===== src/rtl/oursring_rbus_bridge.sv =====
// Oursring endpoint that turns single-beat AW/W or AR requests into one local
// register-bus access at a time, with address decode and a response timeout.

package oursring_pkg;
  localparam logic [1:0] RESP_OKAY   = 2'b00;
  localparam logic [1:0] RESP_SLVERR = 2'b10;
  localparam logic [1:0] RESP_DECERR = 2'b11;

  typedef struct packed {
    logic [7:0]  awid;
    logic [39:0] awaddr;
  } oursring_req_if_aw_t;

  typedef struct packed {
    logic [63:0] wdata;
    logic [7:0]  wstrb;
    logic        wlast;
  } oursring_req_if_w_t;

  typedef struct packed {
    logic [7:0]  arid;
    logic [39:0] araddr;
  } oursring_req_if_ar_t;

  typedef struct packed {
    logic [7:0] bid;
    logic [1:0] bresp;
  } oursring_resp_if_b_t;

  typedef struct packed {
    logic [7:0]  rid;
    logic [63:0] rdata;
    logic        rlast;
    logic [1:0]  rresp;
  } oursring_resp_if_r_t;
endpackage

module oursring_rbus_bridge
  import oursring_pkg::*;
#(
  parameter logic [39:0] BASE_ADDR = 40'h0,
  parameter logic [39:0] WIN_SIZE  = 40'h1_0000,
  parameter int          RBUS_AW   = 16,
  parameter int          TIMEOUT   = 1023
) (
  input  logic                clk,
  input  logic                rst,
  input  logic                req_awvalid,
  input  oursring_req_if_aw_t req_aw,
  output logic                req_awready,
  input  logic                req_wvalid,
  input  oursring_req_if_w_t  req_w,
  output logic                req_wready,
  input  logic                req_arvalid,
  input  oursring_req_if_ar_t req_ar,
  output logic                req_arready,
  output logic                rsp_bvalid,
  output oursring_resp_if_b_t rsp_b,
  input  logic                rsp_bready,
  output logic                rsp_rvalid,
  output oursring_resp_if_r_t rsp_r,
  input  logic                rsp_rready,
  output logic                rbus_req_valid,
  output logic                rbus_req_we,
  output logic [RBUS_AW-1:0]  rbus_req_addr,
  output logic [63:0]         rbus_req_wdata,
  output logic [7:0]          rbus_req_wstrb,
  input  logic                rbus_req_ready,
  input  logic                rbus_rsp_valid,
  input  logic [63:0]         rbus_rsp_rdata,
  input  logic                rbus_rsp_err
);

  localparam int CNT_W = (TIMEOUT > 1) ? $clog2(TIMEOUT) : 1;
  localparam logic [CNT_W-1:0] CNT_LAST = CNT_W'((TIMEOUT > 0) ? TIMEOUT - 1 : 0);

  typedef enum logic [2:0] {IDLE, ISSUE, WAIT, BRESP, RRESP} state_t;

  state_t              state_q, state_d;
  logic                wr_pri_q;
  logic                we_q;
  logic [7:0]          id_q;
  logic [CNT_W-1:0]    cnt_q;
  logic [RBUS_AW-1:0]  req_addr_q;
  logic [63:0]         req_wdata_q;
  logic [7:0]          req_wstrb_q;
  oursring_resp_if_b_t rsp_b_q;
  oursring_resp_if_r_t rsp_r_q;

  logic        grant_w, grant_r, hit;
  logic        load_rsp, rsp_is_w;
  logic [7:0]  rsp_id;
  logic [1:0]  rsp_resp;
  logic [63:0] rsp_rdata;
  logic        cnt_clr, cnt_inc;
  logic [39:0] grant_addr;

  // Every write is single-beat, so wlast carries no information.
  logic unused_wlast;
  assign unused_wlast = req_w.wlast;

  function automatic logic addr_hit(input logic [39:0] a);
    return (a & ~(WIN_SIZE - 40'd1)) == BASE_ADDR;
  endfunction

  function automatic logic [RBUS_AW-1:0] addr_off(input logic [39:0] a);
    logic [39:0] d;
    d = a - BASE_ADDR;
    return d[RBUS_AW-1:0];
  endfunction

  assign grant_addr = grant_w ? req_aw.awaddr : req_ar.araddr;

  always_comb begin
    state_d   = state_q;
    grant_w   = 1'b0;
    grant_r   = 1'b0;
    hit       = 1'b0;
    load_rsp  = 1'b0;
    rsp_is_w  = we_q;
    rsp_id    = id_q;
    rsp_resp  = RESP_OKAY;
    rsp_rdata = '0;
    cnt_clr   = 1'b0;
    cnt_inc   = 1'b0;
    case (state_q)
      IDLE: begin
        // No grants while reset is held, so readies stay low during reset.
        if (!rst) begin
          grant_w = req_awvalid && req_wvalid && (wr_pri_q || !req_arvalid);
          grant_r = req_arvalid && !grant_w;
          if (grant_w) begin
            hit      = addr_hit(req_aw.awaddr);
            rsp_id   = req_aw.awid;
            rsp_is_w = 1'b1;
          end else if (grant_r) begin
            hit      = addr_hit(req_ar.araddr);
            rsp_id   = req_ar.arid;
            rsp_is_w = 1'b0;
          end
          if (grant_w || grant_r) begin
            if (hit) begin
              state_d = ISSUE;
            end else begin
              load_rsp = 1'b1;
              rsp_resp = RESP_DECERR;
              state_d  = grant_w ? BRESP : RRESP;
            end
          end
        end
      end
      ISSUE: begin
        if (rbus_req_ready) begin
          cnt_clr = 1'b1;
          if (rbus_rsp_valid) begin
            load_rsp  = 1'b1;
            rsp_resp  = rbus_rsp_err ? RESP_SLVERR : RESP_OKAY;
            rsp_rdata = rbus_rsp_rdata;
            state_d   = we_q ? BRESP : RRESP;
          end else begin
            state_d = WAIT;
          end
        end
      end
      WAIT: begin
        cnt_inc = 1'b1;
        if (rbus_rsp_valid) begin
          load_rsp  = 1'b1;
          rsp_resp  = rbus_rsp_err ? RESP_SLVERR : RESP_OKAY;
          rsp_rdata = rbus_rsp_rdata;
          state_d   = we_q ? BRESP : RRESP;
        end else if (TIMEOUT != 0 && cnt_q == CNT_LAST) begin
          load_rsp = 1'b1;
          rsp_resp = RESP_SLVERR;
          state_d  = we_q ? BRESP : RRESP;
        end
      end
      BRESP: if (rsp_bready) state_d = IDLE;
      RRESP: if (rsp_rready) state_d = IDLE;
      default: state_d = IDLE;
    endcase
  end

  always_ff @(posedge clk or posedge rst) begin
    if (rst) begin
      state_q     <= IDLE;
      wr_pri_q    <= 1'b1;
      we_q        <= 1'b0;
      id_q        <= '0;
      cnt_q       <= '0;
      req_addr_q  <= '0;
      req_wdata_q <= '0;
      req_wstrb_q <= '0;
      rsp_b_q     <= '0;
      rsp_r_q     <= '0;
    end else begin
      state_q <= state_d;
      if (grant_w) wr_pri_q <= 1'b0;
      else if (grant_r) wr_pri_q <= 1'b1;
      if ((grant_w || grant_r) && hit) begin
        we_q        <= grant_w;
        id_q        <= rsp_id;
        req_addr_q  <= addr_off(grant_addr);
        req_wdata_q <= grant_w ? req_w.wdata : 64'h0;
        req_wstrb_q <= grant_w ? req_w.wstrb : 8'h00;
      end
      if (cnt_clr) cnt_q <= '0;
      else if (cnt_inc) cnt_q <= cnt_q + CNT_W'(1);
      if (load_rsp) begin
        if (rsp_is_w) rsp_b_q <= '{bid: rsp_id, bresp: rsp_resp};
        else rsp_r_q <= '{rid: rsp_id, rdata: rsp_rdata, rlast: 1'b1, rresp: rsp_resp};
      end
    end
  end

  assign req_awready    = grant_w;
  assign req_wready     = grant_w;
  assign req_arready    = grant_r;
  assign rbus_req_valid = (state_q == ISSUE);
  assign rbus_req_we    = we_q;
  assign rbus_req_addr  = req_addr_q;
  assign rbus_req_wdata = req_wdata_q;
  assign rbus_req_wstrb = req_wstrb_q;
  assign rsp_bvalid     = (state_q == BRESP);
  assign rsp_b          = rsp_b_q;
  assign rsp_rvalid     = (state_q == RRESP);
  assign rsp_r          = rsp_r_q;

endmodule


===== config.mk =====
export PLATFORM = ihp-sg13g2
export DESIGN_NAME = oursring_rbus_bridge
export DESIGN_NICKNAME = d
export VERILOG_FILES = /design/src/rtl/oursring_rbus_bridge.sv
export SDC_FILE = /design/constraint.sdc
export NUM_CORES = 1
export LEC_CHECK = 0
export BUFFER_PORTS_ARGS = -buffer_cell sg13g2_buf_2
export CAP_MARGIN = 20
export CORE_MARGIN = 24
export CORE_UTILIZATION = 46
export DETAILED_ROUTE_END_ITERATION = 12
export GPL_ROUTABILITY_DRIVEN = 0
export PLACE_DENSITY = 0.81
export SYNTH_ARGS = -nofsm -noshare
export SYNTH_HDL_FRONTEND = slang
export SYNTH_SLANG_ARGS = --single-unit

===== constraint.sdc =====
create_clock -name clk -period 6.25 [get_ports clk]
set_clock_uncertainty 0.15 [all_clocks]
set_input_delay 0.625 -clock clk [delete_from_list [all_inputs] [get_ports clk]]
set_output_delay 0.625 -clock clk [all_outputs]
set_load 0.01 [all_outputs]

===== ihp-sg13g2_excerpts/config.mk =====
# Excerpt of ihp-sg13g2/config.mk
# The design's config.mk overrides what is set with ?=.
export DONT_USE_CELLS += \
sg13g2_lgcp_1 \
sg13g2_sighold \
sg13g2_slgcp_1 \
sg13g2_dfrbp_2
export IO_PLACER_V ?= Metal2
export IO_PLACER_H ?= Metal3
export CORE_MARGIN ?= 17.5
export PLACE_DENSITY ?= 0.65
export MIN_ROUTING_LAYER    ?= Metal2
export MAX_ROUTING_LAYER    ?= Metal5

===== ihp-sg13g2_excerpts/tech.lef =====
# Excerpt of ihp-sg13g2/lef/sg13g2_tech.lef
LAYER Metal2
  TYPE ROUTING ;
  DIRECTION VERTICAL ;
  PITCH 0.48 ;
  WIDTH 0.20 ;
END Metal2
LAYER Metal3
  TYPE ROUTING ;
  DIRECTION HORIZONTAL ;
  PITCH 0.42 ;
  WIDTH 0.20 ;
END Metal3
LAYER Metal4
  TYPE ROUTING ;
  DIRECTION VERTICAL ;
  PITCH 0.48 ;
  WIDTH 0.20 ;
END Metal4
LAYER Metal5
  TYPE ROUTING ;
  DIRECTION HORIZONTAL ;
  PITCH 0.42 ;
  WIDTH 0.20 ;
END Metal5
# Excerpt of ihp-sg13g2/lef/sg13g2_stdcell.lef
SITE CoreSite
  CLASS CORE ;
  SIZE 0.48 BY 3.78 ;
END CoreSite

===== ihp-sg13g2_excerpts/setRC.tcl =====
# Excerpt of ihp-sg13g2/setRC.tcl
# Resistance in kohm and capacitance in pF, per um of wire. Final timing uses extracted values instead.
set_layer_rc -layer Metal2 -resistance 2.53519E-03 -capacitance 1.69121E-04
set_layer_rc -layer Metal3 -resistance 1.54329E-03 -capacitance 1.82832E-04
set_layer_rc -layer Metal4 -resistance 6.31424E-04 -capacitance 1.66454E-04
set_layer_rc -layer Metal5 -resistance 6.84051E-04 -capacitance 8.57431E-05
set_wire_rc -signal -resistance 2.07259E-03 -capacitance 1.73072E-04
set_wire_rc -clock -resistance 2.48603E-03 -capacitance 1.44812E-04

===== ihp-sg13g2_excerpts/cells.lib =====
/* Excerpt of the cell library that the flow read, with its values unchanged. It holds, for a
   selection of cell families, the type with the most instances after synthesis. It also covers part
   of the worst setup path after synthesis. Some of that path's arcs have their delay table, in
   full. Everything else is left out. */
/* ihp-sg13g2/lib/sg13g2_stdcell_typ_1p20V_25C.lib */
library (sg13g2_stdcell_typ_1p20V_25C) {
  delay_model : table_lookup;
  capacitive_load_unit (1,pf);
  leakage_power_unit : "1pW";
  time_unit : "1ns";
  voltage_unit : "1V";
  nom_temperature : 25;
  nom_voltage : 1.2;
  operating_conditions (sg13g2_stdcell_typ_1p20V_25C) {
    process : 1;
    temperature : 25;
    voltage : 1.2;
  }
  lu_table_template (TIMING_DELAY_7x7ds1) {
    variable_1 : input_net_transition;
    variable_2 : total_output_net_capacitance;
  }
  cell (sg13g2_dfrbpq_1) {
    area : 48.9888;
    cell_leakage_power : 510.516;
    pin (Q) {
      direction : "output";
      function : "IQ";
    }
    pin (CLK) {
      direction : "input";
      capacitance : 0.00276968;
      rise_capacitance : 0.00296935;
      fall_capacitance : 0.00253673;
    }
    pin (D) {
      direction : "input";
      capacitance : 0.00141962;
      rise_capacitance : 0.00140953;
      fall_capacitance : 0.00142972;
    }
    pin (RESET_B) {
      direction : "input";
      capacitance : 0.00508666;
      rise_capacitance : 0.00509659;
      fall_capacitance : 0.00507838;
    }
    ff (IQ,IQN) {
      clear : "RESET_B'";
      clocked_on : "CLK";
      next_state : "D";
    }
  }
  cell (sg13g2_inv_1) {
    area : 5.4432;
    cell_leakage_power : 63.0032;
    pin (Y) {
      direction : "output";
      function : "!(A)";
    }
    pin (A) {
      direction : "input";
      capacitance : 0.00286745;
      rise_capacitance : 0.0029192;
      fall_capacitance : 0.00281571;
    }
  }
  cell (sg13g2_inv_2) {
    area : 7.2576;
    pin (Y) {
      direction : "output";
      function : "!(A)";
      timing () {
        related_pin : "A";
        timing_sense : negative_unate;
        timing_type : combinational;
        cell_rise (TIMING_DELAY_7x7ds1) {
          index_1 ("0.0186, 0.0966, 0.174, 0.3294, 0.6408, 1.263, 2.5074");
          index_2 ("0.001, 0.0468, 0.078, 0.1296, 0.216, 0.36, 0.6");
          values ( \
            "0.0178818, 0.0843021, 0.127549, 0.198992, 0.318416, 0.517816, 0.849262", \
            "0.0336635, 0.126716, 0.171697, 0.243441, 0.362913, 0.562381, 0.893961", \
            "0.0413265, 0.160105, 0.210484, 0.285225, 0.40538, 0.604393, 0.936297", \
            "0.0504743, 0.212087, 0.275556, 0.362528, 0.490817, 0.692684, 1.02415", \
            "0.0607632, 0.287058, 0.372857, 0.486796, 0.641531, 0.862875, 1.20346", \
            "0.0707555, 0.383972, 0.507, 0.661913, 0.86813, 1.14253, 1.5285", \
            "0.0768273, 0.504002, 0.678295, 0.903117, 1.18919, 1.56176, 2.05379" \
          );
        }
      }
    }
    pin (A) {
      direction : "input";
      capacitance : 0.00567488;
      rise_capacitance : 0.0057764;
      fall_capacitance : 0.00557335;
    }
  }
  cell (sg13g2_mux2_1) {
    area : 18.144;
    cell_leakage_power : 246.339;
    pin (X) {
      direction : "output";
      function : "(!S*A0)+(S*A1)";
    }
    pin (A0) {
      direction : "input";
      capacitance : 0.00278055;
      rise_capacitance : 0.00282301;
      fall_capacitance : 0.00273808;
    }
    pin (A1) {
      direction : "input";
      capacitance : 0.00288461;
      rise_capacitance : 0.0029269;
      fall_capacitance : 0.00284232;
    }
    pin (S) {
      direction : "input";
      capacitance : 0.00505031;
      rise_capacitance : 0.00509659;
      fall_capacitance : 0.00500403;
    }
  }
  cell (sg13g2_nand2_1) {
    area : 7.2576;
    cell_leakage_power : 81.2456;
    pin (Y) {
      direction : "output";
      function : "!(A*B)";
    }
    pin (A) {
      direction : "input";
      capacitance : 0.00288593;
      rise_capacitance : 0.00292764;
      fall_capacitance : 0.00284422;
    }
    pin (B) {
      direction : "input";
      capacitance : 0.00297812;
      rise_capacitance : 0.00309603;
      fall_capacitance : 0.0028602;
    }
  }
  cell (sg13g2_nor4_2) {
    area : 21.7728;
    pin (Y) {
      direction : "output";
      function : "!(A+B+C+D)";
      timing () {
        related_pin : "A";
        timing_sense : negative_unate;
        timing_type : combinational;
        cell_rise (TIMING_DELAY_7x7ds1) {
          index_1 ("0.0186, 0.0966, 0.174, 0.3294, 0.6408, 1.263, 2.5074");
          index_2 ("0.001, 0.0468, 0.078, 0.1296, 0.216, 0.36, 0.6");
          values ( \
            "0.111204, 0.386114, 0.570494, 0.875226, 1.38517, 2.23498, 3.65122", \
            "0.13666, 0.41212, 0.597162, 0.9026, 1.41326, 2.26325, 3.67965", \
            "0.153314, 0.431654, 0.616906, 0.92241, 1.43355, 2.28362, 3.69974", \
            "0.175937, 0.465974, 0.651832, 0.95763, 1.47227, 2.31937, 3.73643", \
            "0.202236, 0.523651, 0.715443, 1.02435, 1.53574, 2.3867, 3.80406", \
            "0.226634, 0.61119, 0.819002, 1.14323, 1.66535, 2.51877, 3.93516", \
            "0.251214, 0.738489, 0.981652, 1.3404, 1.89618, 2.77534, 4.20275" \
          );
        }
      }
    }
    pin (A) {
      direction : "input";
      capacitance : 0.00575888;
      rise_capacitance : 0.00569235;
      fall_capacitance : 0.0058254;
    }
    pin (B) {
      direction : "input";
      capacitance : 0.00571716;
      rise_capacitance : 0.00569981;
      fall_capacitance : 0.0057345;
    }
    pin (C) {
      direction : "input";
      capacitance : 0.00567206;
      rise_capacitance : 0.00570015;
      fall_capacitance : 0.00564397;
    }
    pin (D) {
      direction : "input";
      capacitance : 0.00553397;
      rise_capacitance : 0.00571868;
      fall_capacitance : 0.00534926;
    }
  }
  cell (sg13g2_o21ai_1) {
    area : 9.072;
    cell_leakage_power : 126.64;
    pin (Y) {
      direction : "output";
      function : "!((A1+A2)*B1)";
    }
    pin (A1) {
      direction : "input";
      capacitance : 0.00337155;
      rise_capacitance : 0.00346418;
      fall_capacitance : 0.00327892;
    }
    pin (A2) {
      direction : "input";
      capacitance : 0.0033406;
      rise_capacitance : 0.00352754;
      fall_capacitance : 0.00315366;
    }
    pin (B1) {
      direction : "input";
      capacitance : 0.00320963;
      rise_capacitance : 0.00329962;
      fall_capacitance : 0.00311964;
    }
  }
}

# == Cells and area after synthesis, for the excerpt's cell types ==
# synth_cell_usage
cell_type,n,area_um2
dfrbpq_1,196,9601.8
nand2_1,102,740.3
o21ai_1,100,907.2
mux2_1,91,1651.1
inv_1,83,451.8
nor4_2,3,65.3
inv_2,1,7.3
types not in the excerpt (24),270,2674.4
total,846,16099.1

# == Cell delays on the worst setup path before layout ==
# OpenSTA, ideal clock, no wires.
# synth_launch
path_type,input to output
input_arrival_ns,0.6250
# synth_path_arcs
cell_type,arc,edge_in_out,input_slew_ns,fanout,load_pF,arc_delay_ns
nor4_2,A -> Y,fall -> rise,0.0000,3,0.0095,0.1561
nand2_1,B -> Y,rise -> fall,0.1432,2,0.0078,0.1034
inv_2,A -> Y,fall -> rise,0.0694,10,0.0281,0.0777
buf_1,A -> X,rise -> rise,0.0709,11,0.0398,0.1838
buf_1,A -> X,rise -> rise,0.1698,1,0.0100,0.1296
# synth_capture
arrival_time_ns,1.2756
required_time_ns,5.4750
slack_ns,4.1994

==> flow_summary.ini <==
[synthesis]
yosys_warnings = 1
synth_seq_cells = 196
synth.avg_cell_area_um2 = 19.03
synth_nets = 1089
yosysMostFrequentCell = dfrbpq_1
synth_common_cells = 196 x dfrbpq_1, 102 x nand2_1, 100 x o21ai_1
synth_top_area_share_pct = 59.64
synthCells = 846
netlist_area_mm2 = 0.01610
ys_top_cells_by_area = dfrbpq_1 60%, mux2_1 10%, o21ai_1 5.6%
ys_seq_area_share_pct = 59.64
yosys.cell_types.count = 31
synth_top_area_cell = dfrbpq_1
synthFlopType = dfrbpq_1

[clock_network]
clkTransAtPathRegs_ps = 30
clock-sinks = 196
clkLatencyLatePin_ps = 370
h-tree-depth = 5
cts_buffers = 49
cts.hold.buffers_added = 0
cts_root_buf = buf_8
clock_path_buffers = 3
cts_resized = 0
cts_tree = done
post-cts-setup-buffer-count = 0

[place]
port_buffers = 421
dp_hpwl_mm = 35.31
place_area_mm2 = 0.01995

[setup_path]
crit_type = input pin to register
cp_max_fo = 8
crit_arrival_ps = 2940
cp_common_cell = buf_1
start_kind = input pin
worst-path-buf-inv = 6
critPathSlowestCell = buf_1
path_cells = buf_2, and2_1, nor2_1, nand2_1, inv_2, a21oi_1, nand2b_1, o21ai_1, buf_1, buf_1, buf_1, buf_1, mux2_1
endpoint_kind = register
cp.required_ps = 6350
max_stage_delay_ps = 310
critPathTopFamily = buffers and inverters

[finish]
diodes = 0
post_route_cells_drive_above_1_share_pct = 34.82
nets = 1605
syn_to_final_growth_pct = 33.38
fin_area_mm2 = 0.02147

[power]
leakage_uw = 0.9304
seq_power_share_pct = 53.1
switching_share_pct = 19.72
clkPwrFrac_pct = 30.3
switching_power_uw = 744.3
ir_drop_uv = 3576
power_density_mw_per_mm2 = 175.8
p_int_uw = 3029
power_frac_comb_pct = 16.7

[die]
die-area_mm2 = 0.05526
fp-row-count = 48
core_area_mm2 = 0.03388
start_util_pct = 47.52
ios = 423
die_h_um = 235.1
nWellTaps = 0
die_width_um = 235.1

[routing]
wl_metal3_mm = 18.50
routed_via_density = 5.559
num_vias = 7583
dr.pass1.iters = 6
drc = 0
ant_nets = 0
first_iter_violations = 424
wl_metal2_mm = 23.07
wl_metal4_um = 847
routed_wl_mm = 42.41
wire_per_inst_um = 31.09

[global_routing]
grt-ovfl-total = 0
grt_pass1_vias = 7888
grt_max_degree = 17
grt_pass1_wl_mm = 60.51
antenna_found_initial = 0
gr-usage-all-layers_pct = 9.855

[timing]
final-max-slew-violation-count = 0
final_hold_viol_count = 0
grt_setup_unrepaired = false
fanout_violations = 1
period_needed_ps = 2844
finalCritPeriodShare_pct = 45.50
worstMarginPinSlew_ps = 641.1
maxSlewHeadroom_pct = 74.43
setup_tns_ps = 0
fmax_mhz = 351.6
setup_viol = 0

[job]
drv_cap = 0

[status]
violations = fanout limit
status = finished, violations left

[hold_path]
hp-class = register to register
[registers in the layout, indices dropped and copies added (netlist names)]
signal          flops
cnt_q              10
id_q                8
rbus_req_addr      16
rbus_req_wdata     64
rbus_req_we         1
rbus_req_wstrb      8
rsp_b              10
rsp_r              75
state_q             3
wr_pri_q            1
[per-stage QoR]
stage | power [µW] | std cells | setup slack, ps | util (%) | hold slack, ps
final | 3775 | 1364 | 3406 | 63.38 | 131.3
after global routing | 3900 | 1364 | 3183 | 63.38 | 141.7
after CTS | 3792 | 1364 | 3365 | 63.38 | 132.9
after detailed placement | 2654 | 1311 | 2975 | 58.88 | 124.8
after global placement | 2639 | 1311 | 2998 | 58.88 | 120.8
after floorplan | 2461 | 846 | 1943 | - | 120.5
[cell type report]
type,instances,area (µm²)
clock buffers,49,1504
fillers,1695,12410
repair buffers,516,4509
multi-input cells,515,5378
flip-flops and latches,196,9602
clock inverters,4,21.77
inverters,84,459.0
[placed cells by master (no fill, tap or decap), types with 19 or more instances in the layout]
| cell type | count |
|---|---|
| a21oi_1 | 28 |
| buf_8 | 33 |
| buf_1 | 95 |
| o21ai_1 | 100 |
| mux2_1 | 91 |
| dfrbpq_1 | 196 |
| inv_1 | 87 |
| nor2_1 | 45 |
| nor2b_1 | 19 |
| buf_2 | 421 |
| nand2_1 | 102 |
| and2_1 | 68 |
[power by group through the flow]
stage / clock network [µW] / registers (µW) / logic, µW
2_1_floorplan: 0 / 2040 / 417
3_3_place_gp: 0 / 2010 / 624
3_5_place_dp: 0 / 2020 / 636
4_1_cts: 1150 / 2010 / 636
5_1_grt: 1200 / 2020 / 682
6_report: 1140 / 2000 / 629
[logic make-up after synthesis]
kind of cell	Yosys count	synth area share, %
buffers and inverters	135	6.954
DFF	196	59.64
xor gates and xnor gates	8	0.7213
AOI/OAI and AO/OA	131	7.438
muxes	91	10.26
and+or+nand+nor	285	14.99
[worst register-to-register path, stage by stage, from the launching register on]
cell and delay [ps]:
dfrbpq_1 210, and2_1 120, nor2_1 50, nand2_1 170
inv_2 140, a21oi_1 160, nand2b_1 120, o21ai_1 240
buf_1 310, buf_1 260, buf_1 240, buf_1 250
mux2_1 210
[layer usage]
metal	GRT usage, %	up-vias	part of all wire, %
Metal4	0.1031	0	2.0
Metal2	25.11	3505	54
Metal5	0	-	0
Metal3	15.25	133	44
Metal1	-	3945	-
[worst paths after layout]
| check | cells past startpoint | endpoint | from | slack, ps |
|---|---|---|---|---|
| max | 13 | rsp_r[30] | req_arvalid | 3410 |
| min | 2 | rbus_req_addr[6] | rbus_req_addr[6] | 130 |
| max reg2reg | 12 | rsp_r[30] | wr_pri_q | 3520 |
| min reg2reg | 2 | rbus_req_addr[6] | rbus_req_addr[6] | 130 |
| max in group asynchronous | 7 | rbus_req_wdata[30] | rst | 4260 |
| min in group asynchronous | 2 | cnt_q[3] | rst | 520 |
Note: power is estimated with default switching activity, not from simulation.
